===== config.mk =====
export PLATFORM = asap7
export DESIGN_NAME = bcd_count_7seg
export DESIGN_NICKNAME = d
export VERILOG_FILES = /design/src/rtl/seg7_pkg.sv /design/src/rtl/bcd_digit.sv /design/src/rtl/bcd_count_7seg.sv
export SDC_FILE = /design/constraint.sdc
export NUM_CORES = 1
export LEC_CHECK = 0
export BUFFER_PORTS_ARGS = -buffer_cell BUFx2_ASAP7_75t_R
export CORE_ASPECT_RATIO = 0.7
export CORE_MARGIN = 0.5
export CORE_UTILIZATION = 60
export CORNER = TC
export DETAILED_ROUTE_END_ITERATION = 6
export GPL_TIMING_DRIVEN = 0
export PLACE_DENSITY = 0.84
export SLEW_MARGIN = 40
export SYNTH_ARGS = -nofsm -noshare
export SYNTH_HDL_FRONTEND = slang
export SYNTH_SLANG_ARGS = --single-unit

===== constraint.sdc =====
# times in ps, capacitances in fF
create_clock -name clk -period 790 [get_ports clk]
set_input_delay 118.5 -clock clk [delete_from_list [all_inputs] [get_ports clk]]
set_output_delay 118.5 -clock clk [all_outputs]
set_load 2 [all_outputs]

===== src/rtl/seg7_pkg.sv =====
// Shared seven-segment definitions: digit patterns and the BCD-to-segment encoder.
// Segments are active-high, bit order {g,f,e,d,c,b,a}.
package seg7_pkg;

    localparam int unsigned SEG_W = 7;

    localparam logic [SEG_W-1:0] SEG_0 = 7'h3F;
    localparam logic [SEG_W-1:0] SEG_1 = 7'h06;
    localparam logic [SEG_W-1:0] SEG_2 = 7'h5B;
    localparam logic [SEG_W-1:0] SEG_3 = 7'h4F;
    localparam logic [SEG_W-1:0] SEG_4 = 7'h66;
    localparam logic [SEG_W-1:0] SEG_5 = 7'h6D;
    localparam logic [SEG_W-1:0] SEG_6 = 7'h7D;
    localparam logic [SEG_W-1:0] SEG_7 = 7'h07;
    localparam logic [SEG_W-1:0] SEG_8 = 7'h7F;
    localparam logic [SEG_W-1:0] SEG_9 = 7'h6F;

    // Non-BCD codes blank the digit.
    function automatic logic [SEG_W-1:0] bcd_to_seg(input logic [3:0] bcd);
        logic [SEG_W-1:0] seg;
        case (bcd)
            4'd0:    seg = SEG_0;
            4'd1:    seg = SEG_1;
            4'd2:    seg = SEG_2;
            4'd3:    seg = SEG_3;
            4'd4:    seg = SEG_4;
            4'd5:    seg = SEG_5;
            4'd6:    seg = SEG_6;
            4'd7:    seg = SEG_7;
            4'd8:    seg = SEG_8;
            4'd9:    seg = SEG_9;
            default: seg = '0;
        endcase
        return seg;
    endfunction

endpackage


===== src/rtl/bcd_digit.sv =====
// One decade of a BCD up/down counter. carry flags a step that rolls the digit over
// (9->0 counting up, 0->9 counting down) and drives the next decade's step.
module bcd_digit (
    input  logic       clk,
    input  logic       rst,
    input  logic       step,
    input  logic       up,
    input  logic       clr,
    output logic [3:0] digit,
    output logic       carry
);

    logic [3:0] digit_q, digit_d;
    logic       at_limit;

    // Next digit: clear wins over step; roll over at the limit for the current direction.
    always_comb begin
        at_limit = up ? (digit_q == 4'd9) : (digit_q == 4'd0);
        carry    = step && at_limit;
        digit_d  = digit_q;
        if (clr) begin
            digit_d = 4'd0;
        end else if (step) begin
            if (up) begin
                digit_d = at_limit ? 4'd0 : digit_q + 4'd1;
            end else begin
                digit_d = at_limit ? 4'd9 : digit_q - 4'd1;
            end
        end
    end

    // Digit register with synchronous reset.
    always_ff @(posedge clk) begin
        if (rst) begin
            digit_q <= 4'd0;
        end else begin
            digit_q <= digit_d;
        end
    end

    assign digit = digit_q;

endmodule


===== src/rtl/bcd_count_7seg.sv =====
// Two-digit BCD event counter: prescaler, 00-99 up/down count, wrap pulse and
// registered two-digit segment word for the display multiplexer.
module bcd_count_7seg
    import seg7_pkg::*;
#(
    parameter int unsigned TICK_DIV = 1000,
    parameter int unsigned CBITS    = 10
) (
    input  logic                 clk,
    input  logic                 rst,
    input  logic                 en,
    input  logic                 up,
    input  logic                 clr,
    output logic [7:0]           value,
    output logic [2*SEG_W-1:0]   both7seg,
    output logic                 wrap
);

    localparam logic [CBITS-1:0] PCNT_LAST = CBITS'(TICK_DIV - 1);

    logic [CBITS-1:0]   pcnt_q, pcnt_d;
    logic               tick;
    logic [3:0]         ones, tens;
    logic               ones_carry, tens_carry;
    logic               wrap_q, wrap_d;
    logic [2*SEG_W-1:0] seg_q;

    // Prescaler next state: holds while disabled so a paused period resumes where it left off.
    always_comb begin
        tick   = en && (pcnt_q == PCNT_LAST);
        pcnt_d = pcnt_q;
        if (clr || tick) begin
            pcnt_d = '0;
        end else if (en) begin
            pcnt_d = pcnt_q + CBITS'(1);
        end
        // A clear discards a coincident tick, so it must also suppress the wrap pulse.
        wrap_d = tens_carry && !clr;
    end

    bcd_digit u_ones (
        .clk   (clk),
        .rst   (rst),
        .step  (tick),
        .up    (up),
        .clr   (clr),
        .digit (ones),
        .carry (ones_carry)
    );

    bcd_digit u_tens (
        .clk   (clk),
        .rst   (rst),
        .step  (ones_carry),
        .up    (up),
        .clr   (clr),
        .digit (tens),
        .carry (tens_carry)
    );

    // Prescaler, wrap pulse and segment registers; segments trail value by one cycle.
    always_ff @(posedge clk) begin
        if (rst) begin
            pcnt_q <= '0;
            wrap_q <= 1'b0;
            seg_q  <= {SEG_0, SEG_0};
        end else begin
            pcnt_q <= pcnt_d;
            wrap_q <= wrap_d;
            seg_q  <= {bcd_to_seg(tens), bcd_to_seg(ones)};
        end
    end

    assign value    = {tens, ones};
    assign both7seg = seg_q;
    assign wrap     = wrap_q;

`ifdef FORMAL
    // A held clear would starve the prescaler, so liveness assumes it stays low.
    m_en_often: assume property (@(posedge clk) s_eventually en);
    m_no_clr:   assume property (@(posedge clk) !clr);
    a_live:     assert property (@(posedge clk) disable iff (rst) s_eventually tick);
`endif

endmodule

===== asap7_excerpts/config.mk =====
# Excerpt of asap7/config.mk
# The design's config.mk overrides what is set with ?=.
export DONT_USE_CELLS          = *x1p*_ASAP7* *xp*_ASAP7*
export DONT_USE_CELLS          += SDF* ICG*
export IO_PLACER_H             ?= M4
export IO_PLACER_V             ?= M5
export MIN_ROUTING_LAYER       ?= M2
export MIN_CLK_ROUTING_LAYER   ?= M4
export MAX_ROUTING_LAYER       ?= M7

===== asap7_excerpts/tech.lef =====
# Excerpt of asap7/lef/asap7_tech_1x_201209.lef
LAYER M2
  TYPE ROUTING ;
  DIRECTION HORIZONTAL ;
  WIDTH 0.018 ;
  PITCH 0.045 0.036 ;
END M2
LAYER M3
  TYPE ROUTING ;
  DIRECTION VERTICAL ;
  PITCH 0.036 ;
  WIDTH 0.018 ;
END M3
LAYER M4
  TYPE ROUTING ;
  DIRECTION HORIZONTAL ;
  PITCH 0.048 ;
  WIDTH 0.024 ;
END M4
LAYER M5
  TYPE ROUTING ;
  DIRECTION VERTICAL ;
  PITCH 0.048 ;
  WIDTH 0.024 ;
END M5
LAYER M6
  TYPE ROUTING ;
  DIRECTION HORIZONTAL ;
  PITCH 0.064 ;
  WIDTH 0.032 ;
END M6
LAYER M7
  TYPE ROUTING ;
  DIRECTION VERTICAL ;
  PITCH 0.064 ;
  WIDTH 0.032 ;
  TYPE ROUTING ;
  DIRECTION VERTICAL ;
END M7
# Excerpt of asap7/lef/asap7sc7p5t_28_R_1x_220121a.lef
SITE asap7sc7p5t
  CLASS CORE ;
  SIZE 0.054 BY 0.270 ;
END asap7sc7p5t

===== asap7_excerpts/setRC.tcl =====
# Excerpt of asap7/setRC.tcl
# kohm/um and fF/um, for estimates until the routed wires are extracted.
set_layer_rc -layer M2 -resistance 4.62311E-02 -capacitance 1.84542E-01
set_layer_rc -layer M3 -resistance 3.63251E-02 -capacitance 1.53955E-01
set_layer_rc -layer M4 -resistance 2.03083E-02 -capacitance 1.89434E-01
set_layer_rc -layer M5 -resistance 1.93005E-02 -capacitance 1.71593E-01
set_layer_rc -layer M6 -resistance 1.18619E-02 -capacitance 1.76146E-01
set_layer_rc -layer M7 -resistance 1.25311E-02 -capacitance 1.47030E-01
set_wire_rc -signal -resistance 3.23151E-02 -capacitance 1.73323E-01
set_wire_rc -clock -resistance 5.13971E-02 -capacitance 1.44549E-01

===== asap7_excerpts/cells.lib =====
/* Excerpt of the cell library that the flow read, with its values unchanged. It holds, for a
   selection of cell families, the type with the most instances after synthesis (run 1). Some cells
   of the worst setup path after layout (run 1) are included. Delay tables are given for some arcs
   of that path. Further tables are examples, with their first few index points only. All files have
   the units and conditions of the first. Everything else is left out. */
/* asap7/lib/NLDM/asap7sc7p5t_AO_RVT_TT_nldm_211120.lib.gz */
library (asap7sc7p5t_AO_RVT_TT_nldm_211120) {
  delay_model : table_lookup;
  capacitive_load_unit (1,ff);
  leakage_power_unit : "1pW";
  time_unit : "1ps";
  voltage_unit : "1V";
  nom_temperature : 25;
  nom_voltage : 0.7;
  operating_conditions (PVT_0P7V_25C) {
    process : 1;
    temperature : 25;
    voltage : 0.7;
  }
  power_lut_template (power_template_7x7_x1) {
    variable_1 : input_transition_time;
    variable_2 : total_output_net_capacitance;
  }
  cell (AO21x1_ASAP7_75t_R) {
    area : 0.08748;
    leakage_power () {
      value : 121.333;
    }
    pin (Y) {
      direction : output;
      function : "(A1 * A2) + (B)";
      internal_power () {
        related_pin : "B";
        when : "(!A1 * !A2)";
        rise_power (power_template_7x7_x1) {
          index_1 ("5, 10");
          index_2 ("0.72, 1.44");
          values ( \
            "0.101072, 0.105126", \
            "0.096912, 0.100737" \
          );
        }
      }
    }
    pin (A1) {
      direction : input;
      capacitance : 0.556025;
    }
    pin (A2) {
      direction : input;
      capacitance : 0.57002;
    }
    pin (B) {
      direction : input;
      capacitance : 0.570737;
    }
  }
}
/* asap7/lib/NLDM/asap7sc7p5t_INVBUF_RVT_TT_nldm_220122.lib.gz */
library (asap7sc7p5t_INVBUF_RVT_TT_nldm_211120) {
  lu_table_template (delay_template_7x7_x1) {
    variable_1 : input_net_transition;
    variable_2 : total_output_net_capacitance;
  }
  cell (BUFx2_ASAP7_75t_R) {
    area : 0.0729;
    pin (Y) {
      direction : output;
      function : "A";
      timing () {
        related_pin : "A";
        timing_sense : positive_unate;
        timing_type : combinational;
        cell_fall (delay_template_7x7_x1) {
          index_1 ("5, 10, 20, 40, 80, 160, 320");
          index_2 ("1.44, 2.88, 5.76, 11.52, 23.04, 46.08, 92.16");
          values ( \
            "18.469, 21.5177, 26.7805, 36.4587, 55.2937, 92.8053, 167.651", \
            "20.1543, 23.2247, 28.4881, 38.1668, 57.0363, 94.5265, 169.396", \
            "23.8343, 26.8191, 32.0155, 41.7962, 60.6564, 98.2173, 173.081", \
            "30.2713, 33.4216, 38.7057, 48.4234, 67.1997, 104.667, 179.54", \
            "39.1506, 42.5447, 48.1008, 57.9234, 76.8625, 114.324, 189.127", \
            "51.4428, 55.2048, 61.1634, 71.2342, 90.1515, 127.804, 202.553", \
            "67.8243, 72.1925, 78.8022, 89.4095, 108.375, 145.638, 220.33" \
          );
        }
      }
    }
    pin (A) {
      direction : input;
      capacitance : 0.534279;
    }
  }
  cell (INVx1_ASAP7_75t_R) {
    area : 0.04374;
    leakage_power () {
      value : 51.1588;
    }
    pin (Y) {
      direction : output;
      function : "!A";
      timing () {
        related_pin : "A";
        timing_sense : negative_unate;
        timing_type : combinational;
        cell_fall (delay_template_7x7_x1) {
          index_1 ("5, 10, 20, 40, 80, 160, 320");
          index_2 ("0.72, 1.44, 2.88, 5.76, 11.52, 23.04, 46.08");
          values ( \
            "6.00518, 8.39622, 13.0781, 22.4237, 41.1426, 78.379, 153.031", \
            "7.71302, 10.1596, 14.8368, 24.1492, 42.761, 80.0613, 154.617", \
            "10.1061, 13.3743, 18.4017, 27.697, 46.399, 83.5346, 158.105", \
            "13.269, 17.8226, 24.5832, 35.049, 53.655, 90.7296, 165.181", \
            "17.3575, 23.7179, 33.1966, 47.1425, 68.0362, 105.158, 179.514", \
            "22.5185, 31.2389, 44.3655, 63.7283, 92.1292, 134.491, 208.906", \
            "28.6074, 40.4989, 58.5851, 85.3283, 124.678, 182.428, 267.697" \
          );
        }
      }
    }
    pin (A) {
      direction : input;
      capacitance : 0.619928;
    }
  }
}
/* asap7/lib/NLDM/asap7sc7p5t_SEQ_RVT_TT_nldm_220123.lib */
library (asap7sc7p5t_SEQ_RVT_TT_nldm_220123) {
  lu_table_template (delay_template_7x7) {
    variable_1 : input_net_transition;
    variable_2 : total_output_net_capacitance;
  }
  power_lut_template (passive_power_template_7x1) {
    variable_1 : input_transition_time;
  }
  cell (DFFHQNx1_ASAP7_75t_R) {
    area : 0.2916;
    leakage_power () {
      value : 229.737;
    }
    pin (QN) {
      direction : output;
      function : "IQN";
      timing () {
        related_pin : "CLK";
        timing_sense : non_unate;
        timing_type : rising_edge;
        cell_rise (delay_template_7x7) {
          index_1 ("5, 10, 20, 40, 80, 160, 320");
          index_2 ("0.72, 1.44, 2.88, 5.76, 11.52, 23.04, 46.08");
          values ( \
            "46.8856, 51.7585, 59.6949, 73.0025, 96.6372, 142.289, 233.065", \
            "48.6113, 53.4897, 61.4278, 74.7336, 98.3684, 144.016, 234.801", \
            "51.8696, 56.7494, 64.6866, 77.9935, 101.628, 147.28, 238.056", \
            "57.2704, 62.1524, 70.0953, 83.3979, 107.046, 152.682, 243.462", \
            "64.7174, 69.5804, 77.5282, 90.8352, 114.478, 160.117, 250.894", \
            "74.8327, 79.7006, 87.6505, 100.964, 124.6, 170.263, 261.046", \
            "88.0252, 92.9301, 100.866, 114.184, 137.832, 183.475, 274.383" \
          );
        }
      }
    }
    pin (CLK) {
      direction : input;
      capacitance : 0.474736;
      internal_power () {
        when : "(!D * !QN)";
        fall_power (passive_power_template_7x1) {
          index_1 ("5, 10");
          values ( \
            "0.573837, 0.570405" \
          );
        }
      }
    }
    pin (D) {
      direction : input;
      capacitance : 0.558822;
    }
    ff (IQN,IQNN) {
      clocked_on : "CLK";
      next_state : "!D";
    }
  }
}

# ---- After elaboration in Yosys (flattened, before gate mapping)
# Memories as Yosys holds them, arrays and structs flattened. A register that Yosys moved wholly into a read port is not among the register bits.
# Index checks and enable logic that the tools add are counted.
dict set report totals {
  out_inout_bits 23
  ff_bits 19
  elab_cells 32
  mem_bits_ro 224
  n_memories 2
}
# name words width rd rd_ports_with_merged_regs wr line
set memory_table {}
lappend memory_table {{(name not given)} 16 7 1 1 0 seg7_pkg.sv:21} ;# case (bcd)
lappend memory_table {{(name not given)} 16 7 1 1 0 seg7_pkg.sv:21}
dict set report classes {
  add_sub_neg 5
  n_reduce_logical 10
  eq_ne 3
  n_mux 8
}
# operator n
set ops {}
lappend ops {{4-bit 2-to-1 mux} 6}
lappend ops {{10-bit by 1-bit adder with 10-bit output (second input constant)} 1}
lappend ops {{10-bit equality test (second input constant)} 1}
lappend ops {{4-bit by 1-bit adder with 4-bit output (second input constant)} 2}
lappend ops {{4-bit equality test (second input constant)} 2}
lappend ops {{4-bit logical NOT} 2}
lappend ops {{4-bit by 1-bit subtractor with 4-bit output (second input constant)} 2}
lappend ops {{1-bit logical AND} 4}
lappend ops {{2-bit OR reduction} 2}
lappend ops {{1-bit 2-to-1 mux} 2}
lappend ops {{1-bit logical NOT} 1}
lappend ops {{1-bit logical OR} 1}

# ---- Longest topological paths before layout
# Gate-level depths: netlist (run 1).
dict set report logic_depth {
  depth_word 5
  depth_mapped 7
  ltp_nobuf 5
}

# ---- Hierarchy
# A second synthesis (run 1) with hierarchy kept.
dict set report hier_totals {
  cells_unflattened 212
  area_unflattened_um2 26.608
}
# mod cells_each n_inst area_each_um2
set by_module_without_submodules {}
lappend by_module_without_submodules {bcd_count_7seg 138 1 16.782}
lappend by_module_without_submodules {bcd_digit 37 2 4.913}

# ---- Least setup slack after synthesis (run 1)
# Ideal clock, no wire load.
dict set report synth_path {
  kind {input port to flip-flop}
  start {in en}
  end {reg wrap_q (netlist: wrap)}
  path_buffers 1
  t_required_ps 769.5
  stages 6
  arrival_ps 285.2
  slack_ps 484.3
  cell_sequence {INVx1 > OR3x2 > OR3x2 > BUFx6f > NOR2x2 > AND4x2}
}
dict set report synth_between {
  elab_chain_len 4
}
# item line
set synth_lines {}
lappend synth_lines {{from (decl)} bcd_count_7seg.sv:11} ;# input logic en,
lappend synth_lines {{1-bit logical AND} bcd_count_7seg.sv:30} ;# tick = en && (pcnt_q == PCNT_LAST);
lappend synth_lines {{1-bit logical AND (2 in series)} bcd_digit.sv:19} ;# carry = step && at_limit;
lappend synth_lines {{1-bit logical AND} bcd_count_7seg.sv:38} ;# wrap_d = tens_carry && !clr;
lappend synth_lines {{to (signal assigned)} bcd_count_7seg.sv:69} ;# wrap_q <= wrap_d;
lappend synth_lines {{to (decl)} bcd_count_7seg.sv:25} ;# logic wrap_q, wrap_d;
# Every way passes these cells.
# A chain may end at the register's enable or synchronous reset.

# ---- Final worst setup path (run 1)
dict set report layout_path {
  start {reg u_tens.digit_q[3] (netlist: u_tens.digit[3])}
  end {out value[7]}
}
# item line
set layout_rtl {}
lappend layout_rtl {{from (decl)} bcd_digit.sv:13} ;# logic [3:0] digit_q, digit_d;
lappend layout_rtl {{from (signal assigned)} bcd_digit.sv:37} ;# digit_q <= digit_d;
lappend layout_rtl {{to (decl)} bcd_count_7seg.sv:14} ;# output logic [7:0] value,
# No word-level cell between the ends.

# ---- Cells and area after synthesis (run 1), for the excerpt's cell types
# cell n area_um2
set synth_cells_by_type {}
lappend synth_cells_by_type {DFFHQNx1 33 9.623}
lappend synth_cells_by_type {AO21x1 27 2.362}
lappend synth_cells_by_type {INVx1 27 1.181}
lappend synth_cells_by_type {BUFx2 9 0.656}
lappend synth_cells_by_type {{other types (28)} 115 12.364}
lappend synth_cells_by_type {total 211 26.186}

# ---- Cell delays on the worst setup path of the routed design (run 1)
# With extracted wires. A load is pins plus wire; the timer also models wire resistance, so a delay can differ from the table's value at that load.
dict set report layout_path_start {
  kind {flip-flop to output port}
  launch_clk_at_ps 51.1
}
# cell arc edge_in_out input_wire_delay_ps in_slew_ps output_load_fF arc_delay_ps
set layout_arcs {}
lappend layout_arcs {DFFHQNx1 {CLK -> QN} {rise -> rise} 0.0 30.9 3.21 69.0}
lappend layout_arcs {BUFx2 {A -> Y} {rise -> rise} 0.2 40.6 8.16 41.4}
lappend layout_arcs {INVx1 {A -> Y} {rise -> fall} 0.4 41.9 2.15 21.4}
lappend layout_arcs {BUFx2 {A -> Y} {fall -> fall} 0.1 24.7 2.08 26.6}
dict set report layout_capture {
  arrival_ps 210.5
  t_required_ps 671.5
  slack_ps 461.0
}

==> impl_results.md, run 1 <==
- Status: finished, final reports clean
- Slew HR: 0.813
- Wire length on M3: between 150 and 200 um
- Starting Density: 0.619
- Clk sink count: 33
- Wire per inst: roughly 1.4 um
- Max Buffers Root-to-Sink: 2
- Final instance area: about 30 um2
- Tightest Pin Transition: 60.0 ps
- Max-Cap Viols: 0
- Dpl cells: between 200 and 300
- M4 WL: approximately 33 um
- Synthesis-stage register bit count: 33
- Root Driver: BUFx2
- FF/Latch Area: 9.62 um2
- Site Rows: 20
- Fmax: roughly 3000 MHz
- # fillers: around 230
- CP Max Fanout: 10
- Clock Latency Late Sink: ~52 ps
- YS warnings: 1
- Area leader, netlist: DFFHQNx1
- Top post-synthesis cells by area: DFFHQNx1 (37%), AO21x1 (9.0%), NAND2x1 (4.7%), INVx1 (4.5%), OR3x1 (4.3%)
- Crit end category: output port
- I/O pin count: 28
- Max-slew violations: 0
- Die height: roughly 6.5 um
- CP Class: register to output port
- Reg clk slew, reported paths: 31 ps
- WHS: 64.3 ps
- Num CTS Buffers: 5
- Fraction of registers with async set or reset after synthesis: 0
- First-pass iteration count of the detailed router: 4
- Max stage delay on crit path: 69 ps
- WP buf/inv: 3
- Worst setup SP type: register
- Resized Gates After CTS: 0
- All-Layer GR Usage: 0.0936
- Compound-Gate Fraction of Synth Area: 0.217
- Critical path required time: approximately 670 ps
- Post-Synthesis Cell Area: 26.2 um2
- Fin crit share: 0.416
- XOR/XNOR Fraction of Synth Area: 0.0551
- Buffers on Ports: 27
- Ordered list of cells on the worst path: BUFx2, INVx1, BUFx2
- Multi-input logic area: around 14 um2
- Placed Area: about 29 um2
- PwrDens: between 2000 and 3000 nW/um2
- Post-Layout Cell Count: 286
- Simple logic cell fraction of the synthesized area: 0.270
- Worst EP arrival: 211 ps
- Setup TNS: 0 ps
- Antenna-violating nets left: 0
- Wl on M2: 181 um
- Routability Congestion: ~0.52
- Grt total ovfl: 0
- Vias: 1866
- Initial DRC Count: 24
- Post-synth top cells: DFFHQNx1 (33), AO21x1 (27), INVx1 (27)
- Post-synth cell types: 32
- Layout area overhead: 15.2%
- Fraction of the mapped netlist area in adder cells: 0
- First-pass GRT wire length: ~680 um
- # DRC: 0
- Top cell type's share of synthesized area: 0.367
- H-tree depth: 2
- Vias/cell: about 6.5
- Antenna Cells: 0
- Die W: approximately 8.9 um
- CTS hold repair buffers: 0
- Cell family with most CP delay: buffers and inverters
- Layout Skew: between 5 and 6 ps
- Layout cell share with drive strength beyond 1: 0.390
- Final WL: 407 um
- Synth Flop Type: DFFHQNx1
- Final Hold Viols: 0
- Synth Net Count: ~220
- VDD IR max: between 1000 and 1500 uV
- Die area: a little under 60 um2
- Most used cell along the critical path: BUFx2
- Largest net degree at the start of global routing: 11
- Largest family of logic cells by synthesized area: simple AND/OR/NAND/NOR gates
- Hold Crit Class: register to register
- Fin nets: between 200 and 300
- Crit path max-delay cell type: DFFHQNx1
- Leak Pwr: 31.5 nW
- Vias in the first global route: 1596
- Final Critical Period: between 300 and 400 ps
- Most frequent cell after synthesis: DFFHQNx1
- TritonCTS clock tree: done
- Post-CTS Setup Bufs: 0
- Register area share after synthesis: 0.367
- Syn avg cell area: between 0.1 and 0.15 um2
- RSZ-0062 raised after global routing: no
- HPWL after DPL: 305 um
- Setup-failing EPs final: 0
- Core Footprint: ~42 um2
- Syn Inst Count: around 210
[cell type report]
class / instances / share of cell area
well taps: 40 / 0.0387
flip-flops and latches: 33 / 0.319
inverters: 29 / 0.0430
clock buffers: 8 / 0.0280
repair buffers: 27 / 0.0652
multi-input cells: 137 / 0.471
plain buffers: 12 / 0.0353
[logic make-up (layout without fill, tap and decap cells)]
family	count (synthesis)	after routing
XOR/XNOR	9	9
AO/OA/AOI/OAI	55	55
AND/OR/NAND/NOR	73	73
buffers and inverters	41	76
flip-flops	33	33
[flip-flops by register name (all words and copies together), names as in the netlist]
| signal | flops |
|---|---|
| both7seg | 14 |
| pcnt_q | 10 |
| u_ones.digit | 4 |
| u_tens.digit | 4 |
| wrap | 1 |
[power breakdown]
part           leakage [nW]  internal (mW)  switching, mW
logic                  23.3        0.00176        0.00241
registers              7.13         0.0491       0.000141
clock network          1.02         0.0182         0.0165
total                  31.5         0.0690         0.0190
[metal layers]
layer | GRT usage | up-vias | share of wire
M1 | - | 774 | -
M3 | 0.164 | 90 | 0.44
M4 | 0.0333 | 23 | 0.081
M7 | 0 | - | 0
M2 | 0.231 | 979 | 0.44
M6 | 0 | 0 | 0
M5 | 0.0340 | 0 | 0.032
[final timing paths]
kind | from | to | slack (ps) | cells past startpoint
setup / recovery | u_tens.digit[3] | value[7] | 461 | 3
setup reg to reg | pcnt_q[1] | wrap | 522 | 6
hold reg to reg | pcnt_q[2] | pcnt_q[2] | 64 | 2
hold / removal | pcnt_q[2] | pcnt_q[2] | 64 | 2
[stage by stage]
stage                     setup slack, ps   util  total power [mW]
after global routing                  450  0.713            0.0902
after global placement                455  0.693            0.0555
after detailed placement              453  0.693            0.0556
after CTS                             460  0.713            0.0883
after floorplan                       484      -            0.0545
final                                 461  0.713            0.0881
[worst register-to-register path, stage by stage, from the launching register on]
cell and delay [ps]:
DFFHQNx1 64, OR2x2 30, OR3x2 45, OR3x2 45, BUFx6f 27, NOR2x2 13, AND4x2 34
[cell usage in the layout (no fill, tap or decap), drive strengths merged, types with 2 or more instances in the layout]
master  netlist  final
BUF          12     47
DFFHQN       33     33
INV          29     29
AO21         27     27
OR3          15     15
NAND2        14     14
AND3         12     12
AND2         10     10
OA21          9      9
OAI21         8      8
OR2           7      7
XOR2          6      6
AND4          5      5
NOR2          4      4
OR4           3      3
XNOR2         3      3
AOI21         3      3
OA211         3      3
AO221         2      2
AOI211        2      2
OR5           2      2
Power figures use the tool's default switching activity.
==> inputs of run 2 (changes only) <==
--- a/config.mk
+++ b/config.mk
@@ -8,11 +8,11 @@
 export BUFFER_PORTS_ARGS = -buffer_cell BUFx2_ASAP7_75t_R
 export CORE_ASPECT_RATIO = 0.7
 export CORE_MARGIN = 0.5
-export CORE_UTILIZATION = 60
+export CORE_UTILIZATION = 52
 export CORNER = TC
 export DETAILED_ROUTE_END_ITERATION = 6
 export GPL_TIMING_DRIVEN = 0
-export PLACE_DENSITY = 0.84
+export PLACE_DENSITY = 0.78
 export SLEW_MARGIN = 40
 export SYNTH_ARGS = -nofsm -noshare
 export SYNTH_HDL_FRONTEND = slang
==> constraint.sdc (replaced) <==
# times in ps, capacitances in fF
create_clock -name clk -period 280 [get_ports clk]
set_input_delay 42 -clock clk [delete_from_list [all_inputs] [get_ports clk]]
set_output_delay 42 -clock clk [all_outputs]
set_load 2 [all_outputs]
==> impl_results.md, run 2 (same netlist as run 1, synthesis figures left out) <==
- Pre-CTS WS: 8.20 ps (-445 ps)
- Slew HR: 0.813 (about the same)
- Buffers on Ports: 27 (unchanged)
- Dpl cells: 280 (+0.72%)
- First-pass GRT wire length: 683 um (+0.74%)
- Setup TNS: 0 ps (unchanged)
- CP Class: register to register
- Most frequent cells in the layout: BUFx2 (43), DFFHQNx1 (33), INVx1 (27), AO21x1 (27), NAND2x1 (14)
- Die W: 9.48 um (+6.6%)
- Setup-failing EPs final: 0 (unchanged)
- Reg clk slew, reported paths: 30 ps (about the same)
- Vias in the first global route: 1642 (+2.9%)
- Antenna-violating nets left: 0 (unchanged)
- Num CTS Buffers: 5 (unchanged)
- Post-CTS Setup Bufs: 0 (unchanged)
- Reg2Reg Capture Point: pcnt_q[8]
- Root Driver: BUFx2
- Initial DRC Count: 42 (+75%)
- Commonest non-fill, non-tap cell in the layout: BUFx2
- First-pass iteration count of the detailed router: 4 (unchanged)
- Die height: 6.94 um (+6.3%)
- Post-route setup slack: 7.66 ps (-453 ps)
- Grt total ovfl: 0 (unchanged)
- Layout Skew: 4.50 ps (-0.954 ps)
- Tightest Pin Transition: 59.8 ps (-0.139 ps)
- Starting Density: 0.548 (-0.0711)
- Final Hold Viols: 0 (unchanged)
- Clk sink count: 33 (unchanged)
- Final WL: 417 um (+2.5%)
- Critical path required time: 321 ps (-350 ps)
- Hold path cells: 3 (+1)
- RSZ-0062 raised after global routing: no
- Worst setup startpoint: pcnt_q[1]
- Hold path endpoint: u_tens.digit[1]
- FF/Latch Area: 9.62 um2 (unchanged)
- Fin nets: 251 (+0.40%)
- CTS hold repair buffers: 1 (+1)
- Layout cell share with drive strength beyond 1: 0.390 (unchanged)
- H-tree depth: 2 (unchanged)
- Clock Latency Late Sink: 52 ps (about the same)
- Crit end category: register
- # DRC: 0 (unchanged)
- Core Util, Final: 0.628 (-0.0852)
- WHS: 15.7 ps (-48.6 ps)
- Reg2reg setup slack: 8 ps (-514 ps)
- Wire per inst: 1.45 um (+1.7%)
- Max-slew violations: 0 (unchanged)
- All-Layer GR Usage: 0.0839 (-0.00967)
- CP Max Fanout: 6 (-4)
- Site Rows: 21 (+5.0%)
- Antenna Cells: 0 (unchanged)
- Fmax: 3670 MHz
- Fin crit share: 0.973
- Vias: 1841 (-1.3%)
- Layout area overhead: 14.6%
- Min-delay src: clr
- Largest net degree at the start of global routing: 11 (unchanged)
- Final Critical Period: roughly 270 ps
- Worst EP arrival: 314 ps (+103 ps)
- Status: finished, final reports clean
- VDD IR max: 2550 uV (+130%)
- Max Buffers Root-to-Sink: 2 (unchanged)
- Die area: 65.8 um2 (+13%)
- Max reg flops: 14 (unchanged)
- Max-Cap Viols: 0 (unchanged)
- Post-Layout Cell Count: 288 (+0.70%)
- Worst setup SP type: register
- Vias/cell: 6.39 (-2.0%)
- R2r worst-path depth: 5 (-1)
- Leak Pwr: 31.0 nW (-1.3%)
- Resized Gates After CTS: 0 (unchanged)
- TritonCTS clock tree: done
- # fillers: 289 (+24%)
- RR Startpoint: pcnt_q[1]
- Multi-input logic area: 14.2 um2 (unchanged)
- Hold Crit Class: input port to register
- PwrDens: 7480 nW/um2 (+160%)
- Core Footprint: 47.8 um2 (+13%)
- HPWL after DPL: 318 um (+4.4%)
- Routability Congestion: 0.513 (-1.2%)
- I/O pin count: 28 (unchanged)
run 2: cell types whose count changed in the layout (fill, tap and decap cells not counted):
cell / change
BUFx10: -2
BUFx2: +1
BUFx4f: +1
run 2: worst max path at each step:
stage,to,slack [ps],depth (start not counted)
after global placement,wrap,12,6
after global routing,pcnt_q[8],4,5
final,pcnt_q[8],8,5
after detailed placement,wrap,8,6
after CTS,pcnt_q[8],9,5
after floorplan,wrap,21,6
run 2: routing by layer:
metal	vias up	wire, um	share of wire	GRT usage
M1	775	-	-	-
M4	23	38	0.091	0.0353
M6	0	0	0	0
M7	-	0	0	0
M3	84	182	0.44	0.150
M5	0	14	0.034	0.0339
M2	959	181	0.43	0.197
run 2: stage by stage:
stage | total power [mW] | cell area (um2)
2_1_floorplan | 0.154 | 26.2
3_3_place_gp | 0.157 | 29.4
3_5_place_dp | 0.157 | 29.4
4_1_cts | 0.225 | 30.0
5_1_grt | 0.229 | 30.0
6_report | 0.224 | 30.0
run 2: power by group:
group	leakage, nW	internal [mW]	switching, mW
Clock	0.546	0.0281	0.0454
Sequential	7.13	0.139	0.000425
Combinational	23.4	0.00513	0.00682
run 2: layout make-up:
cell class	count	share of cell area
Inverter	29	0.0432
Multi-Input combinational cell	137	0.473
Clock buffer	7	0.0185
Sequential cell	33	0.321
Tap cell	42	0.0408
Timing Repair Buffer	28	0.0680
Buffer	12	0.0355
run 2: worst max-delay path: stages (launching register included):
cell and delay, ps:
DFFHQNx1 66, OR2x2 30, OR5x1 65, OR4x1 46, XOR2x2 36, AND2x4 18
==> inputs of run 3 (changes only) <==
--- a/config.mk
+++ b/config.mk
@@ -12,8 +12,10 @@
 export CORNER = TC
 export DETAILED_ROUTE_END_ITERATION = 6
 export GPL_TIMING_DRIVEN = 0
-export PLACE_DENSITY = 0.78
+export PLACE_DENSITY = 0.77
 export SLEW_MARGIN = 40
 export SYNTH_ARGS = -nofsm -noshare
 export SYNTH_HDL_FRONTEND = slang
+export SYNTH_HIERARCHICAL = 1
+export SYNTH_MINIMUM_KEEP_SIZE = 0
 export SYNTH_SLANG_ARGS = --single-unit
==> impl_results.md, run 3 <==
- Status: complete, but fails checks
- Failing checks: setup timing
- Synth Net Count: 217 (+0.46%)
- Post-synth top cells: DFFHQNx1 (33), INVx1 (30), AND3x1 (22)
- Compound-Gate Fraction of Synth Area: 0.161 (-0.0566)
- Hold path cells: 4 (+1)
- Core Util, Final: 0.620 (-0.00863)
- Fmax: 3100 MHz (-16%)
- I/O pin count: 28 (unchanged)
- Hold Crit Class: input port to register
- RR Startpoint: pcnt_q[6]
- # DRC: 0 (unchanged)
- Final Hold Viols: 0 (unchanged)
- Crit end category: register
- Clk sink count: 33 (unchanged)
- Min-delay src: en
- CP Class: register to register
- Max Buffers Root-to-Sink: 2 (unchanged)
- Die area: 66.7 um2 (+1.4%)
- Layout Skew: 4.30 ps (-0.200 ps)
- All-Layer GR Usage: 0.0769 (-0.00706)
- Slew HR: 0.831 (+0.0180)
- Worst EP arrival: 371 ps (+58 ps)
- Largest family of logic cells by synthesized area: simple AND/OR/NAND/NOR gates
- Fin nets: 260 (+3.6%)
- HPWL after DPL: 275 um (-14%)
- Root Driver: BUFx2
- Fin crit share: 1.15 (+0.179)
- Syn avg cell area: 0.126 um2 (+1.1%)
- Antenna Cells: 0 (unchanged)
- Commonest non-fill, non-tap cell in the layout: BUFx2
- YS warnings: 34 (+33)
- Die W: 9.55 um (+0.72%)
- Register area share after synthesis: 0.362 (-0.00584)
- Post-Synthesis Cell Area: 26.6 um2 (+1.6%)
- Max-slew violations: 0 (unchanged)
- Pre-CTS WS: -91.1 ps (-99.3 ps)
- CP Max Fanout: 5 (-1)
- Grt total ovfl: 0 (unchanged)
- R2r worst-path depth: 9 (+4)
- CTS hold repair buffers: 0 (-1)
- Clock Latency Late Sink: 50 ps (-2 ps)
- Hold path endpoint: pcnt_q[0]
- Initial DRC Count: 19 (-55%)
- Max-Cap Viols: 0 (unchanged)
- Vias in the first global route: 1625 (-1.0%)
- Final Critical Period: 323 ps (+50.2 ps)
- Top cell type's share of synthesized area: 0.362 (-0.00584)
- Layout cell share with drive strength beyond 1: 0.425 (+0.0350)
- VDD IR max: 3470 uV (+36%)
- Buffers on Ports: 27 (unchanged)
- Final WL: 376 um (-9.8%)
- Reg clk slew, reported paths: 30 ps (about the same)
- Post-synth cell types: 31 (-3.1%)
- Synth Flop Type: DFFHQNx1
- Reg2Reg Capture Point: u_tens/digit[2]
- Top post-synthesis cells by area: DFFHQNx1 (36%), AND3x1 (7.2%), AO21x1 (5.3%), OA21x2 (5.0%), INVx1 (4.9%)
- Worst setup SP type: register
- Fraction of the mapped netlist area in adder cells: 0 (unchanged)
- Vias/cell: 5.84 (-8.7%)
- Setup-failing EPs final: 8 (+8)
- Layout area overhead: 17.3%
- Max reg flops: 14 (unchanged)
- Num CTS Buffers: 5 (unchanged)
- XOR/XNOR Fraction of Synth Area: 0.0614 (+0.00625)
- Most frequent cells in the layout: BUFx2 (37), DFFHQNx1 (33), INVx1 (30)
- First-pass iteration count of the detailed router: 2 (-2)
- Leak Pwr: 35.3 nW (+14%)
- Area leader, netlist: DFFHQNx1
- H-tree depth: 2 (unchanged)
- Critical path required time: 329 ps (+8 ps)
- RSZ-0062 raised after global routing: yes
- PwrDens: 7250 nW/um2 (-3.0%)
- Starting Density: 0.528 (-0.0199)
- Core Footprint: 50.4 um2 (+5.4%)
- Largest net degree at the start of global routing: 13 (+2)
- Wire per inst: 1.26 um (-13%)
- TritonCTS clock tree: done
- Syn Inst Count: 212 (+0.47%)
- Synthesis-stage register bit count: 33 (unchanged)
- Fraction of registers with async set or reset after synthesis: 0 (unchanged)
- Most frequent cell after synthesis: DFFHQNx1
- Reg2reg setup slack: -43 ps (-50 ps)
- Antenna-violating nets left: 0 (unchanged)
- Simple logic cell fraction of the synthesized area: 0.291 (+0.0209)
- Die height: 6.98 um (+0.68%)
- Power Total: 226 uW (+0.84%)
- Post-route setup slack: -42.5 ps (-50.2 ps)
- First-pass GRT wire length: 650 um (-4.8%)
- Routability Congestion: 0.496 (-3.3%)
- Tightest Pin Transition: 54.1 ps (-5.75 ps)
- Site Rows: 22 (+4.8%)
- Vias: 1739 (-5.5%)
==> run 3: changes by cell type in the layout (fill, tap and decap cells not counted), sizes merged, moves of 3 or more <==
| cell | delta |
|---|---|
| OA21 | +4 |
| INV | +7 |
| XNOR2 | +3 |
| AND3 | +12 |
| AO21 | -11 |
| OAI21 | -3 |
| BUF | +7 |
| AND2 | -3 |
| OR3 | -4 |
| NOR2 | +4 |
==> run 3: repair_timing <==
item	in CTS	in global routing
endpoints found under the setup margin	8	8
pin swaps	4	3
gates resized for setup	1	0
setup buffers	9	2
==> run 3: metrics by stage <==
stage / std cells / area [um2] / setup TNS, ps / hold WS [ps]
after floorplan: 212 / 26.7 / -294 / 53.8
after CTS: 297 / 31.2 / -314 / 28.2
final: 298 / 31.2 / -225 / 30.6
after global placement: 283 / 29.9 / -460 / 68.7
after detailed placement: 283 / 29.9 / -471 / 69.3
after global routing: 298 / 31.2 / -298 / 29.0
==> run 3: worst max-delay path by stage <==
stage / startpoint / to / slack (ps)
global route: pcnt_q[6] / u_tens/digit[1] / -52
global placement: en / u_tens/digit[1] / -90
finish: pcnt_q[6] / u_tens/digit[2] / -43
floorplan: pcnt_q[5] / u_tens/digit[1] / -66
CTS: pcnt_q[6] / u_tens/digit[1] / -54
detailed placement: en / u_tens/digit[1] / -91
==> run 3: cell families (layout without fill, tap and decap cells) <==
kind of cell	after synthesis	count (layout)
flip-flops	33	33
AND/OR/NAND/NOR	79	79
AO/OA/AOI/OAI	42	42
XOR/XNOR	10	10
buffers and inverters	48	90
==> run 3: routing by layer <==
metal | GRT usage | wire [um]
M7 | 0 | 0
M6 | 0 | 0
M5 | 0.0255 | 12
M4 | 0.0275 | 27
M3 | 0.131 | 160
M2 | 0.197 | 175
==> run 3: power breakdown <==
| part | total, mW | switching, mW | internal [mW] | leakage [nW] |
|---|---|---|---|---|
| Clock | 0.0762 | 0.0430 | 0.0332 | 0.648 |
| Combinational | 0.0115 | 0.00699 | 0.00446 | 27.5 |
| Sequential | 0.139 | 0.000156 | 0.139 | 7.13 |
| Total | 0.226 | 0.0501 | 0.176 | 35.3 |
==> run 3: cell type report <==
cell class / count / area (um2)
Tap cell: 44 / 1.28
Buffer: 10 / 1.27
Multi-Input combinational cell: 131 / 13.7
Clock buffer: 6 / 0.569
Sequential cell: 33 / 9.62
Fill cell: 297 / 19.2
Inverter: 36 / 1.78
Timing Repair Buffer: 38 / 2.96
==> run 3: critical path, stage by stage, from the launching register on <==
cell,delay [ps]
DFFHQNx1,66
OR4x2,52
NOR2x1,13
AND4x2,36
AND3x1,26
OA21x2,27
BUFx4f,23
OA21x2,23
XNOR2x2,35
AND2x4,19
